**src/rtl/two_of_three_tx.sv**
```systemverilog
// Serial transmitter for the two-hot (2-of-3) line code: each 4-bit nibble is
// split into three base-3 trits and sent MSB first behind a SYNC codeword.
module two_of_three_tx #(
    parameter int GAP = 0
) (
    input  logic       clk,
    input  logic       rst_n,
    input  logic       in_valid,
    output logic       in_ready,
    input  logic [3:0] in_data,
    output logic [2:0] code_out,
    output logic       code_valid,
    output logic       busy
);

    typedef enum logic [2:0] {
        S_IDLE,
        S_SYNC,
        S_T2,
        S_T1,
        S_T0,
        S_GAP
    } state_t;

    localparam logic [2:0] CODE_IDLE = 3'b000;
    localparam logic [2:0] CODE_SYNC = 3'b111;
    localparam logic       HAS_GAP   = (GAP > 0);
    localparam logic [3:0] GAP_LOAD  = (GAP > 0) ? 4'(GAP - 1) : 4'd0;

    state_t     state_q, state_d;
    logic [5:0] trits_q, trits_d;
    logic [3:0] gap_cnt_q, gap_cnt_d;
    logic [2:0] code_out_q, code_out_d;
    logic       code_valid_q, code_valid_d;
    logic       busy_q, busy_d;

    logic       accept;
    logic [1:0] nib_t2, nib_t1, nib_t0;
    logic [3:0] nib_rem;
    logic [1:0] nib_sub;

    function automatic logic [2:0] trit_code(input logic [1:0] t);
        case (t)
            2'd0:    trit_code = 3'b011;
            2'd1:    trit_code = 3'b101;
            default: trit_code = 3'b110;
        endcase
    endfunction

    assign in_ready = rst_n && ((state_q == S_IDLE) || ((state_q == S_T0) && !HAS_GAP));
    assign accept   = in_valid && in_ready;

    // The remainder after removing 9 is at most 8, so t0 only needs the low two
    // bits: subtracting 6 or 3 modulo 4 yields the remainder of the division by 3.
    always_comb begin
        nib_t2  = (in_data >= 4'd9) ? 2'd1 : 2'd0;
        nib_rem = in_data - ((in_data >= 4'd9) ? 4'd9 : 4'd0);
        if (nib_rem >= 4'd6) begin
            nib_t1  = 2'd2;
            nib_sub = 2'b10;
        end else if (nib_rem >= 4'd3) begin
            nib_t1  = 2'd1;
            nib_sub = 2'b11;
        end else begin
            nib_t1  = 2'd0;
            nib_sub = 2'b00;
        end
        nib_t0 = nib_rem[1:0] - nib_sub;
    end

    always_comb begin
        state_d   = state_q;
        trits_d   = trits_q;
        gap_cnt_d = gap_cnt_q;
        case (state_q)
            S_IDLE: begin
                if (accept) begin
                    state_d = S_SYNC;
                    trits_d = {nib_t2, nib_t1, nib_t0};
                end
            end
            S_SYNC: state_d = S_T2;
            S_T2:   state_d = S_T1;
            S_T1:   state_d = S_T0;
            S_T0: begin
                if (HAS_GAP) begin
                    state_d   = S_GAP;
                    gap_cnt_d = GAP_LOAD;
                end else if (accept) begin
                    state_d = S_SYNC;
                    trits_d = {nib_t2, nib_t1, nib_t0};
                end else begin
                    state_d = S_IDLE;
                end
            end
            S_GAP: begin
                if (gap_cnt_q == 4'd0) begin
                    state_d = S_IDLE;
                end else begin
                    gap_cnt_d = gap_cnt_q - 4'd1;
                end
            end
            default: state_d = S_IDLE;
        endcase
    end

    // Outputs are decoded from the next state so they line up with it when registered.
    always_comb begin
        code_out_d   = CODE_IDLE;
        code_valid_d = 1'b0;
        case (state_d)
            S_SYNC: begin
                code_out_d   = CODE_SYNC;
                code_valid_d = 1'b1;
            end
            S_T2: begin
                code_out_d   = trit_code(trits_d[5:4]);
                code_valid_d = 1'b1;
            end
            S_T1: begin
                code_out_d   = trit_code(trits_d[3:2]);
                code_valid_d = 1'b1;
            end
            S_T0: begin
                code_out_d   = trit_code(trits_d[1:0]);
                code_valid_d = 1'b1;
            end
            default: begin
                code_out_d   = CODE_IDLE;
                code_valid_d = 1'b0;
            end
        endcase
        busy_d = (state_d != S_IDLE);
    end

    always_ff @(posedge clk) begin
        if (!rst_n) begin
            state_q      <= S_IDLE;
            trits_q      <= 6'd0;
            gap_cnt_q    <= 4'd0;
            code_out_q   <= CODE_IDLE;
            code_valid_q <= 1'b0;
            busy_q       <= 1'b0;
        end else begin
            state_q      <= state_d;
            trits_q      <= trits_d;
            gap_cnt_q    <= gap_cnt_d;
            code_out_q   <= code_out_d;
            code_valid_q <= code_valid_d;
            busy_q       <= busy_d;
        end
    end

    assign code_out   = code_out_q;
    assign code_valid = code_valid_q;
    assign busy       = busy_q;

endmodule

```
**config.mk**
```make
export PLATFORM = ihp-sg13g2
export DESIGN_NAME = two_of_three_tx
export DESIGN_NICKNAME = d
export VERILOG_FILES = /design/src/rtl/two_of_three_tx.sv
export SDC_FILE = /design/constraint.sdc
export NUM_CORES = 1
export LEC_CHECK = 0
export ABC_AREA = 1
export BUFFER_PORTS_ARGS = -buffer_cell sg13g2_buf_2
export CAP_MARGIN = 20
export CORE_AREA = 22 22 85 88
export DETAILED_ROUTE_END_ITERATION = 7
export DIE_AREA = 0 0 107 110
export HOLD_SLACK_MARGIN = 0.02
export PLACE_DENSITY_LB_ADDON = 0.12
export SKIP_CTS_REPAIR_TIMING = 1
export SLEW_MARGIN = 10
export SYNTH_ARGS = -nofsm -noshare
export SYNTH_HDL_FRONTEND = slang
export SYNTH_SLANG_ARGS = --single-unit
export TNS_END_PERCENT = 1
```
**constraint.sdc**
```tcl
create_clock -name clk -period 1.96 [get_ports clk]
set_input_delay 0.098 -clock clk [delete_from_list [all_inputs] [get_ports clk]]
set_output_delay 0.098 -clock clk [all_outputs]
set_load 0.02 [all_outputs]
```
Word level (Yosys, flattened, before mapping)
Index checks and enable logic that the tools add are counted.

cells by class
  $add $sub $neg = 3
  reductions and logical operators = 12
  bitwise gates (word level) = 1
  mux-type cells = 17
  equal/unequal tests = 12
  magnitude comparators = 3

operators with widths
  operator             number
  $pmux 3 s2           3
  $pmux 3 s6           1
  $eq 3x2->1 const B   4
  $mux 6               2
  $pmux 3 s4           1
  $eq 3x3->1 const B   3
  $eq 2x1->1 const B   3
  $eq 3x1->1 const B   2
  $logic_not 2->1      3
  $mux 2               3
  $mux 3               2
  $ge 4x2->1 const B   1
  $ge 4x3->1 const B   1
  $ge 4x4->1 const B   1
  $logic_not 4->1      1
  $mux 1               4
  $mux 4               1
  $reduce_or 4->1      1
  $sub 4x1->4 const B  1
  $sub 4x4->4          1
  $logic_not 3->1      1
  $reduce_bool 3->1    1
  $logic_and 1x1->1    2
  $reduce_and 2->1     1
  4 further kinds      4

word-level totals
  bits in registers = 18
  output and inout port bits = 6
  input bits = 7
  logic and storage cells = 54

Longest topological paths before layout
Gate-level depths: netlist of run 1.

  word-level depth = 12
  mapped depth = 11

Worst setup path before layout of run 1
No wires, ideal clock.

  kind = register -> register
  start = register state_q[1]
  end = register code_out_q[2], in the netlist code_out[2]
  data required time = 1.830 ns
  path buffers = 1
  stages on the path, launching flop included = 10
  path slack = 0.949 ns
  period minus slack after synthesis = 1.011 ns
  arrival time = 0.881 ns
  cells stage by stage = dfrbpq_1 > nor3_2 > nand2_2 > inv_2 > buf_8 > nand2_1 > nand2_2 > nand2_1 > a22oi_1 > a21oi_1

on the way
  longest elaborated chain between the ends = 9
  elaborated cells between the ends (all ways) = 30
  classes of those cells = eq/ne (12); mux (10); reduce/logical (8)

ends and longest elaborated chain
  what                                                  RTL line  RTL
  start, declared                                       30        state_t state_q, state_d;
  start signal, assigned                                145       state_q <= state_d;
  $eq 3x3->1 / $logic_not 3->1 (equally long branches)  50        assign in_ready = rst_n && ((state_q == S_IDLE) || ((state_q == S_T0) && !HAS_GAP));
  $logic_or 1x1->1 *                                    50
  $logic_and 1x1->1 *                                   50
  net in_ready                                          9         output logic in_ready,
  $logic_and 1x1->1 *                                   51        assign accept = in_valid && in_ready;
  $mux 6                                                77, 89
  $mux 6                                                -
  $eq 2x1->1 / $logic_not 2->1 (equally long branches)  43        case (t)
  $pmux 3 s2                                            43
  $pmux 3 s4 *                                          111       case (state_d)
  end signal, assigned                                  148       code_out_q <= code_out_d;
  end, declared                                         33        logic [2:0] code_out_q, code_out_d;

The timed path passes the listed nets; every way through them passes the cells marked *.
A chain may end at the register's enable or synchronous reset.

Worst setup path after layout of run 1
  start = register state_q[1]
  end = register code_out_q[1], in the netlist code_out[1]

on the way
  longest elaborated chain between the ends = 9
  elaborated cells between the ends (all ways) = 30
  classes of those cells = eq/ne (12); mux (10); reduce/logical (8)

ends and longest elaborated chain
  what                                                  RTL line
  $eq 3x3->1 / $logic_not 3->1 (equally long branches)  50, 75
  $logic_or 1x1->1                                      50
  $logic_and 1x1->1                                     50
  $logic_and 1x1->1                                     51
  $mux 6                                                77, 89
  $mux 6                                                -
  $eq 2x1->1 / $logic_not 2->1 (equally long branches)  43
  $pmux 3 s2                                            43
  $pmux 3 s4 *                                          111

Every way passes the cells marked *; elsewhere a longest branch is shown, timed or not.

==> results of run 1 <==
[critical path: stages (launching register included)]
cell,delay (ps)
dfrbpq_1,220
nor3_2,130
nand2_2,90
inv_2,70
buf_1,130
nor2_1,60
inv_2,40
o21ai_1,130
a21oi_1,90
[layer usage]
layer,GRT usage [%],part of all wire (%)
Metal5,0,0
Metal3,5.000,42
Metal4,0,1.4
Metal2,9.395,57
[cell type report]
| class | count | share of cell area [%] |
|---|---|---|
| timing repair buffer | 14 | 6.104 |
| inverter | 16 | 4.847 |
| multi-input combinational | 82 | 36.18 |
| clock buffer | 5 | 2.244 |
| tie | 18 | 6.463 |
| clock inverter | 2 | 0.5386 |
| sequential | 18 | 43.63 |
[synthesized netlist by cell type]
library cell   n
nand2_2        2
nand3b_1       1
nor2_2         2
nand2b_1       5
nand2_1       25
dfrbpq_1      18
a221oi_1       1
tiehi          1
nor3_2         1
nor2b_2        1
buf_8          1
o21ai_1        4
a22oi_1        2
a21oi_1       12
nor2_1         8
nand3_1        8
nand2b_2       1
inv_2          3
nor3_1         4
buf_1          1
a21oi_2        1
xnor2_1        1
inv_1         12
inv_4          1
nor2b_1        3
[where the power goes]
group | switching [mW] | internal [mW] | total (mW)
Combinational | 0.0555 | 0.0329 | 0.0884
Sequential | 0.00441 | 0.518 | 0.522
Clock | 0.0789 | 0.0537 | 0.133
[per-stage QoR]
| step | cell area (um2) | instances | total power [mW] |
|---|---|---|---|
| 2_1_floorplan | 1872 | 136 | 0.5942 |
| 3_3_place_gp | 1965 | 148 | 0.6185 |
| 3_5_place_dp | 1965 | 148 | 0.6180 |
| 4_1_cts | 2021 | 155 | 0.7475 |
| 5_1_grt | 2021 | 155 | 0.7741 |
| 6_report | 2021 | 155 | 0.7434 |
[sequential cells by signal (all words and copies together) (netlist names)]
register,flops
trits_q,6
code_valid,1
gap_cnt_q,4
state_q,3
code_out,3
busy,1
[how the worst min path moves through the flow]
stage	from	endpoint	slack (ps)
after floorplan	rst_n	trits_q[4]	190
after global placement	gap_cnt_q[3]	gap_cnt_q[3]	280
after detailed placement	gap_cnt_q[3]	gap_cnt_q[3]	280
after CTS	rst_n	gap_cnt_q[1]	100
after global routing	rst_n	trits_q[4]	100
final	rst_n	gap_cnt_q[1]	110
[logic make-up (layout without fill, tap and decap cells)]
logic type             count (synthesis)  in the layout  synth area share [%]
AND/OR/NAND/NOR                       61             61                 29.77
AO/OA/AOI/OAI                         20             20                 11.20
flip-flops                            18             18                 50.42
buffers and inverters                 18             37                 7.365
other                                  1             18                0.4150
XOR/XNOR                               1              1                0.8299
==> impl_metrics.json, run 1 <==
{
  "status": "completed",
  "metal4_length_um": 36,
  "fp.dieH_um": 110,
  "overflow": 0,
  "ant_nets": 0,
  "root_buffer": "buf_2",
  "ios": 13,
  "avgRoutedWirePerCell_um": 16.78,
  "yosysTopAreaCellShare_pct": 50.42,
  "viasPerCell": 5.148,
  "vias": 798,
  "relSlewSlack_pct": 90.60,
  "ctsHtreeMaxLevel": 2,
  "hold_path.class": "in2reg",
  "period_share_pct": 55.86,
  "chipWidth_um": 107,
  "crit_required_ps": 2020,
  "whs_path_depth": 3,
  "drv_cap": 0,
  "power_density_mw_per_mm2": 367.8,
  "start_kind": "flip-flop",
  "worstMarginPinSlew_ps": 235.7,
  "initial_core_util_pct": 43.29,
  "ys_seq_elements": 18,
  "rr_worst_depth": 8,
  "dp_slack_ps": 863.6,
  "crit_type": "reg2reg",
  "dr_wl_metal3_mm": 1.081,
  "skew_ps": 6.892,
  "area_delta_synth_final_pct": 15.56,
  "period_minus_slack_ps": 1095,
  "coreArea_mm2": 0.004041,
  "wl_metal2_mm": 1.483,
  "clk_path_buf_depth": 2,
  "numCtsBuffers": 5,
  "grtUsageTotal_pct": 3.477,
  "gp_congestion": 0.4531,
  "io_buffers": 12,
  "tapCellCount": 0,
  "hold_ws_ps": 108.6,
  "startpoint": "state_q[1]",
  "ys_warn_count": 1,
  "rows": 17,
  "avgSynthCellArea_um2": 14.70,
  "drive_above_1_share_pct": 18.71,
  "grt_pass1_wl_mm": 4.320,
  "leakagePower_nw": 133.0,
  "synth_area_leaders": "dfrbpq_1 50%, nand2_1 10%, a21oi_1 6.2%",
  "r2r_slack_ps": 870,
  "clk_latency_ps": 190,
  "cts_tree": "done",
  "grt_max_degree": 9,
  "clk_pin_slew_ps": 50,
  "diodes": 0,
  "critPathMaxFanout": 7,
  "final_cell_mix": "25 x nand2_1, 18 x dfrbpq_1, 18 x tiehi, 17 x buf_2, 14 x inv_1",
  "regToRegEndpoint": "code_out[1]",
  "crit_end": "code_out[1]",
  "hpwl_mm": 2.080,
  "rsz0062_at_grt": "false",
  "cp-end-kind": "flip-flop",
  "fin_ws_ps": 865.2,
  "seq_area_um2": 881.8,
  "finalCoreUtilization_pct": 50.02,
  "finalHoldViolCount": 0,
  "setup_viol": 0,
  "finalWirelength_mm": 2.601,
  "cts_sinks": 18,
  "synth_area_mm2": 0.001749,
  "maxSlewViolCount": 0,
  "antenna_found_initial": 0,
  "drt_iter0_drc": 64,
  "dieArea_mm2": 0.01177,
  "tns_ps": 0,
  "peakVddDrop_uv": 2080,
  "dr.pass1.iters": 4,
  "drcViolationCount": 0,
  "yosysTopAreaCell": "dfrbpq_1",
  "grt_pass1_vias": 804,
  "drv_fanout": 0,
  "synthCells": 119,
  "worstPathArrival_ps": 1150,
  "synth.distinct_cells": 25,
  "reg2reg_from": "state_q[1]",
  "multiInputGateArea_um2": 731.2,
  "max_freq_mhz": 913.4,
  "seq_area_frac_synth_pct": 50.42,
  "fillers": 244,
  "nNetsFinal": 162,
  "mostFrequentLayoutCell": "nand2_1"
}
Note: power is estimated with default switching activity, not from simulation.
==> run 2, diff against run 1 <==
clock period = 1 ns   (was 1.96 ns; I/O delays follow)
==> impl_metrics.json, run 2 (synthesis results as in run 1) <==
{
  "area_delta_synth_final_pct": 22.41,
  "clock_power_share_pct": 17.5,
  "drcViolationCount": 0,
  "start_kind": "flip-flop",
  "clk_path_buf_depth": 2,
  "ant_nets": 0,
  "finalHoldViolCount": 0,
  "leakagePower_nw": 123.5,
  "largest_registers": "trits_q (6), gap_cnt_q (4)",
  "rsz0062_at_grt": "true",
  "grt_pass1_vias": 876,
  "drv_fanout": 0,
  "gp_congestion": 0.4531,
  "drt_iter0_drc": 48,
  "r2r_slack_ps": -7,
  "final_cell_area_mm2": 0.002141,
  "grtUsageTotal_pct": 3.594,
  "cp-end-kind": "flip-flop",
  "root_buffer": "buf_2",
  "vias": 822,
  "fin_cells": 169,
  "ios": 13,
  "period_minus_slack_ps": 1007,
  "p_int_mw": 1.197,
  "crit_required_ps": 1070,
  "rows": 17,
  "initial_core_util_pct": 43.29,
  "cts_sinks": 18,
  "overflow": 0,
  "largest_reg_flops": 6,
  "viasPerCell": 4.864,
  "nNetsFinal": 176,
  "finalWirelength_mm": 2.709,
  "pwr-share-comb_pct": 13.1,
  "power_density_mw_per_mm2": 688.6,
  "dieArea_mm2": 0.01177,
  "rr_worst_depth": 7,
  "setup_viol": 1,
  "worstPathArrival_ps": 1080,
  "multiInputGateArea_um2": 745.7,
  "placed_area_mm2": 0.002063,
  "crit_type": "reg2reg",
  "p_sw_share_pct": 18.76,
  "fin_ws_ps": -6.595,
  "whs_path_depth": 3,
  "cts_tree": "done",
  "seq_area_um2": 881.8,
  "fillers": 250,
  "mostFrequentLayoutCell": "nand2_1",
  "skew_ps": 9.667,
  "maxSlewViolCount": 0,
  "fp.dieH_um": 110,
  "peakVddDrop_uv": 4836,
  "dp.cells": 161,
  "violations": "setup timing",
  "antenna_found_initial": 0,
  "regMostFlops": "trits_q",
  "status": "complete, but fails checks",
  "power_mw": 1.474,
  "dr.pass1.iters": 4,
  "worstMarginPinSlew_ps": 230.3,
  "period_share_pct": 100.7,
  "tapCellCount": 0,
  "drive_above_1_share_pct": 18.93,
  "finalCoreUtilization_pct": 52.99,
  "avgRoutedWirePerCell_um": 16.03,
  "final_cell_mix": "23 x nand2_1, 18 x dfrbpq_1, 18 x tiehi, 17 x buf_2, 16 x buf_1",
  "relSlewSlack_pct": 90.81,
  "hold_path.class": "in2reg",
  "io_buffers": 12,
  "ctsHtreeMaxLevel": 2,
  "coreArea_mm2": 0.004041,
  "diodes": 0,
  "grt_pass1_wl_mm": 4.557,
  "grt_max_degree": 7,
  "dp_slack_ps": 5.929,
  "power_frac_seq_pct": 69.4,
  "hpwl_mm": 2.264,
  "chipWidth_um": 107,
  "critPathMaxFanout": 4,
  "drv_cap": 0,
  "max_freq_mhz": 993.4,
  "numCtsBuffers": 5,
  "clk_pin_slew_ps": 60,
  "p_sw_uw": 276.6,
  "clk_latency_ps": 190
}
## run 2: metrics by stage
step                      hold WS, ps  setup TNS, ps
final                           93.78         -6.595
after global routing            94.81         -293.3
after CTS                       93.25         -25.69
after detailed placement        289.7              0
after global placement          276.8              0
after floorplan                 137.1              0
## run 2: cell type report
class	count	area share (%)
clock buffer	5	2.119
sequential	18	41.19
clock inverter	2	0.5085
multi-input combinational	82	34.83
timing repair buffer	28	10.51
inverter	16	4.746
tie	18	6.102
## run 2: per-layer routing
layer	wire length (um)	share of wire (%)	up-vias	global-route usage (%)
Metal3	1170	43	6	5.732
Metal2	1504	56	342	8.987
Metal4	35	1.3	0	0
Metal5	0	0	-	0
Metal1	-	-	474	-
## run 2: worst max-delay path, cell delays in order (launching register included)
cell and delay [ps]:
dfrbpq_1 200, nor3_2 130, nand2_2 90, buf_1 90
nand2b_1 50, nand2_2 70, a221oi_1 170, a21oi_1 90
## run 2: power groups by stage
stage	clock, mW	combinational, mW	sequential (mW)
3_3_place_gp	0	0.187	1.04
2_1_floorplan	0	0.119	1.05
3_5_place_dp	0	0.189	1.04
6_report	0.258	0.193	1.02
5_1_grt	0.291	0.221	1.02
4_1_cts	0.273	0.190	1.02
## run 2: worst paths after layout
| kind | from | endpoint |
|---|---|---|
| worst max-delay path | state_q[0] | code_out[0] |
| worst min-delay path | in_data[3] | trits_q[4] |
| worst max register to register | state_q[0] | code_out[0] |
| worst min register to register | gap_cnt_q[3] | gap_cnt_q[3] |
==> run 3, diff against run 2 <==
CTS_BUF_LIST = sg13g2_buf_16   (was default)
==> impl_metrics.json, run 3 (synthesis results as in run 1) <==
{
  "holdCritStartpoint": "in_data[3]",
  "drv_cap": 0,
  "mostFrequentLayoutCell": "nand2_1",
  "r2r_slack_ps": -20,
  "max_stage_delay_ps": 180,
  "numCtsBuffers": 5,
  "whs_path_depth": 3,
  "skew_ps": 1.753,
  "regMostFlops": "trits_q",
  "area_delta_synth_final_pct": 32.78,
  "reg2reg_from": "state_q[0]",
  "final_cell_area_mm2": 0.002322,
  "start_kind": "flip-flop",
  "ios": 13,
  "maxSlewViolCount": 0,
  "coreArea_mm2": 0.004041,
  "worstMarginPinSlew_ps": 232.5,
  "nNetsFinal": 176,
  "cpMostUsedCell": "nand2_2",
  "peakVddDrop_uv": 6367,
  "dieArea_mm2": 0.01177,
  "crit_required_ps": 1000,
  "rows": 17,
  "fp.dieH_um": 110,
  "regToRegEndpoint": "code_out[0]",
  "fin_ws_ps": -15.57,
  "gp_congestion": 0.4531,
  "overflow": 0,
  "avgRoutedWirePerCell_um": 16.81,
  "cp-end-kind": "flip-flop",
  "tapCellCount": 0,
  "grt.busiest_layer": "Metal2",
  "leakagePower_nw": 118.8,
  "ant_nets": 0,
  "crit_path_cell_trace": "nor3_2 > nand2_2 > buf_1 > nand2b_1 > nand2_2 > a221oi_1 > a21oi_1",
  "io_buffers": 12,
  "diodes": 0,
  "clk_pin_slew_ps": 20,
  "vias": 830,
  "power_density_mw_per_mm2": 947.5,
  "initial_core_util_pct": 43.29,
  "hold_path.class": "in2reg",
  "viasPerCell": 4.911,
  "largest_reg_flops": 6,
  "relSlewSlack_pct": 90.73,
  "hpwl_mm": 2.264,
  "rr_worst_depth": 7,
  "crit_end": "code_out[0]",
  "metal2_usage_pct": 9.559,
  "final_cell_mix": "23 x nand2_1, 18 x dfrbpq_1, 18 x tiehi, 16 x buf_1, 14 x inv_1",
  "crit_cells": 7,
  "cpMaxStageDelayCell": "dfrbpq_1",
  "drive_above_1_share_pct": 18.93,
  "critical_path_buf_inv_count": 1,
  "grtUsagemetal3_pct": 5.637,
  "period_minus_slack_ps": 1016,
  "dr.pass1.iters": 3,
  "ctsHtreeMaxLevel": 2,
  "chipWidth_um": 107,
  "setup_viol": 2,
  "drv_fanout": 0,
  "fin_cells": 169,
  "finalHoldViolCount": 0,
  "grt_max_degree": 7,
  "grt_pass1_wl_mm": 4.644,
  "grtUsageTotal_pct": 3.693,
  "root_buffer": "buf_16",
  "clk_path_buf_depth": 2,
  "drcViolationCount": 0,
  "use_metal4_pct": 0,
  "worstPathArrival_ps": 1020,
  "rsz0062_at_grt": "true",
  "period_share_pct": 101.6,
  "max_freq_mhz": 984.7,
  "status": "complete, but fails checks",
  "critPathMaxFanout": 4,
  "cts_sinks": 18,
  "cts_tree": "done",
  "antenna_found_initial": 0,
  "crit_type": "reg2reg",
  "startpoint": "state_q[0]",
  "grt_pass1_vias": 874,
  "dp.cells": 161,
  "violations": "setup timing",
  "finalWirelength_mm": 2.841,
  "largest_registers": "trits_q (6), gap_cnt_q (4)",
  "clk_latency_ps": 130,
  "drt_iter0_drc": 46,
  "path_delay_family": "simple AND/OR/NAND/NOR gates",
  "placed_area_mm2": 0.002063
}
-- run 3: cell count changes in the layout (fill, tap and decap cells not counted) --
cell	delta
buf_16	+5
buf_2	-5
-- run 3: cell type report --
| cell class | count | area (um2) |
|---|---|---|
| Fill cell | 235 | 1718 |
| Sequential cell | 18 | 881.8 |
| Multi-Input combinational cell | 82 | 745.7 |
| Clock buffer | 5 | 226.8 |
| Timing Repair Buffer | 28 | 225.0 |
| Tie cell | 18 | 130.6 |
| Inverter | 16 | 101.6 |
| Clock inverter | 2 | 10.89 |
-- run 3: metal layers --
| layer | up-vias | wire [um] |
|---|---|---|
| Metal1 | 478 | - |
| Metal5 | - | 0 |
| Metal2 | 346 | 1630 |
| Metal4 | 0 | 39 |
| Metal3 | 6 | 1171 |
-- run 3: worst min path at each step --
stage,end
finish,trits_q[4]
global route,trits_q[4]
CTS,trits_q[4]
detailed placement,gap_cnt_q[3]
global placement,gap_cnt_q[3]
floorplan,trits_q[4]
-- run 3: power breakdown --
part | total (mW) | internal, mW | switching [mW]
logic | 0.198 | 0.0772 | 0.120
clock network | 0.971 | 0.732 | 0.239
registers | 1.03 | 1.02 | 0.00766
-- run 3: worst min-delay path: cells and delay by family --
kind,cells,cell delay (ps)
buffers and inverters,1,80
AO/OA/AOI/OAI,1,60
AND/OR/NAND/NOR,1,50
-- run 3: metrics by stage --
step	hold slack [ps]	util, %	power [mW]	TNS (ps)	setup WS (ps)
after detailed placement	289.7	51.06	1.228	0	5.929
after floorplan	137.1	-	1.166	0	1.403
after CTS	155.3	56.94	2.212	-24.82	-13.22
final	151.2	57.48	2.200	-18.59	-15.57
after global routing	170.6	57.48	2.267	-255.4	-72.55
after global placement	276.8	51.06	1.225	0	31.33
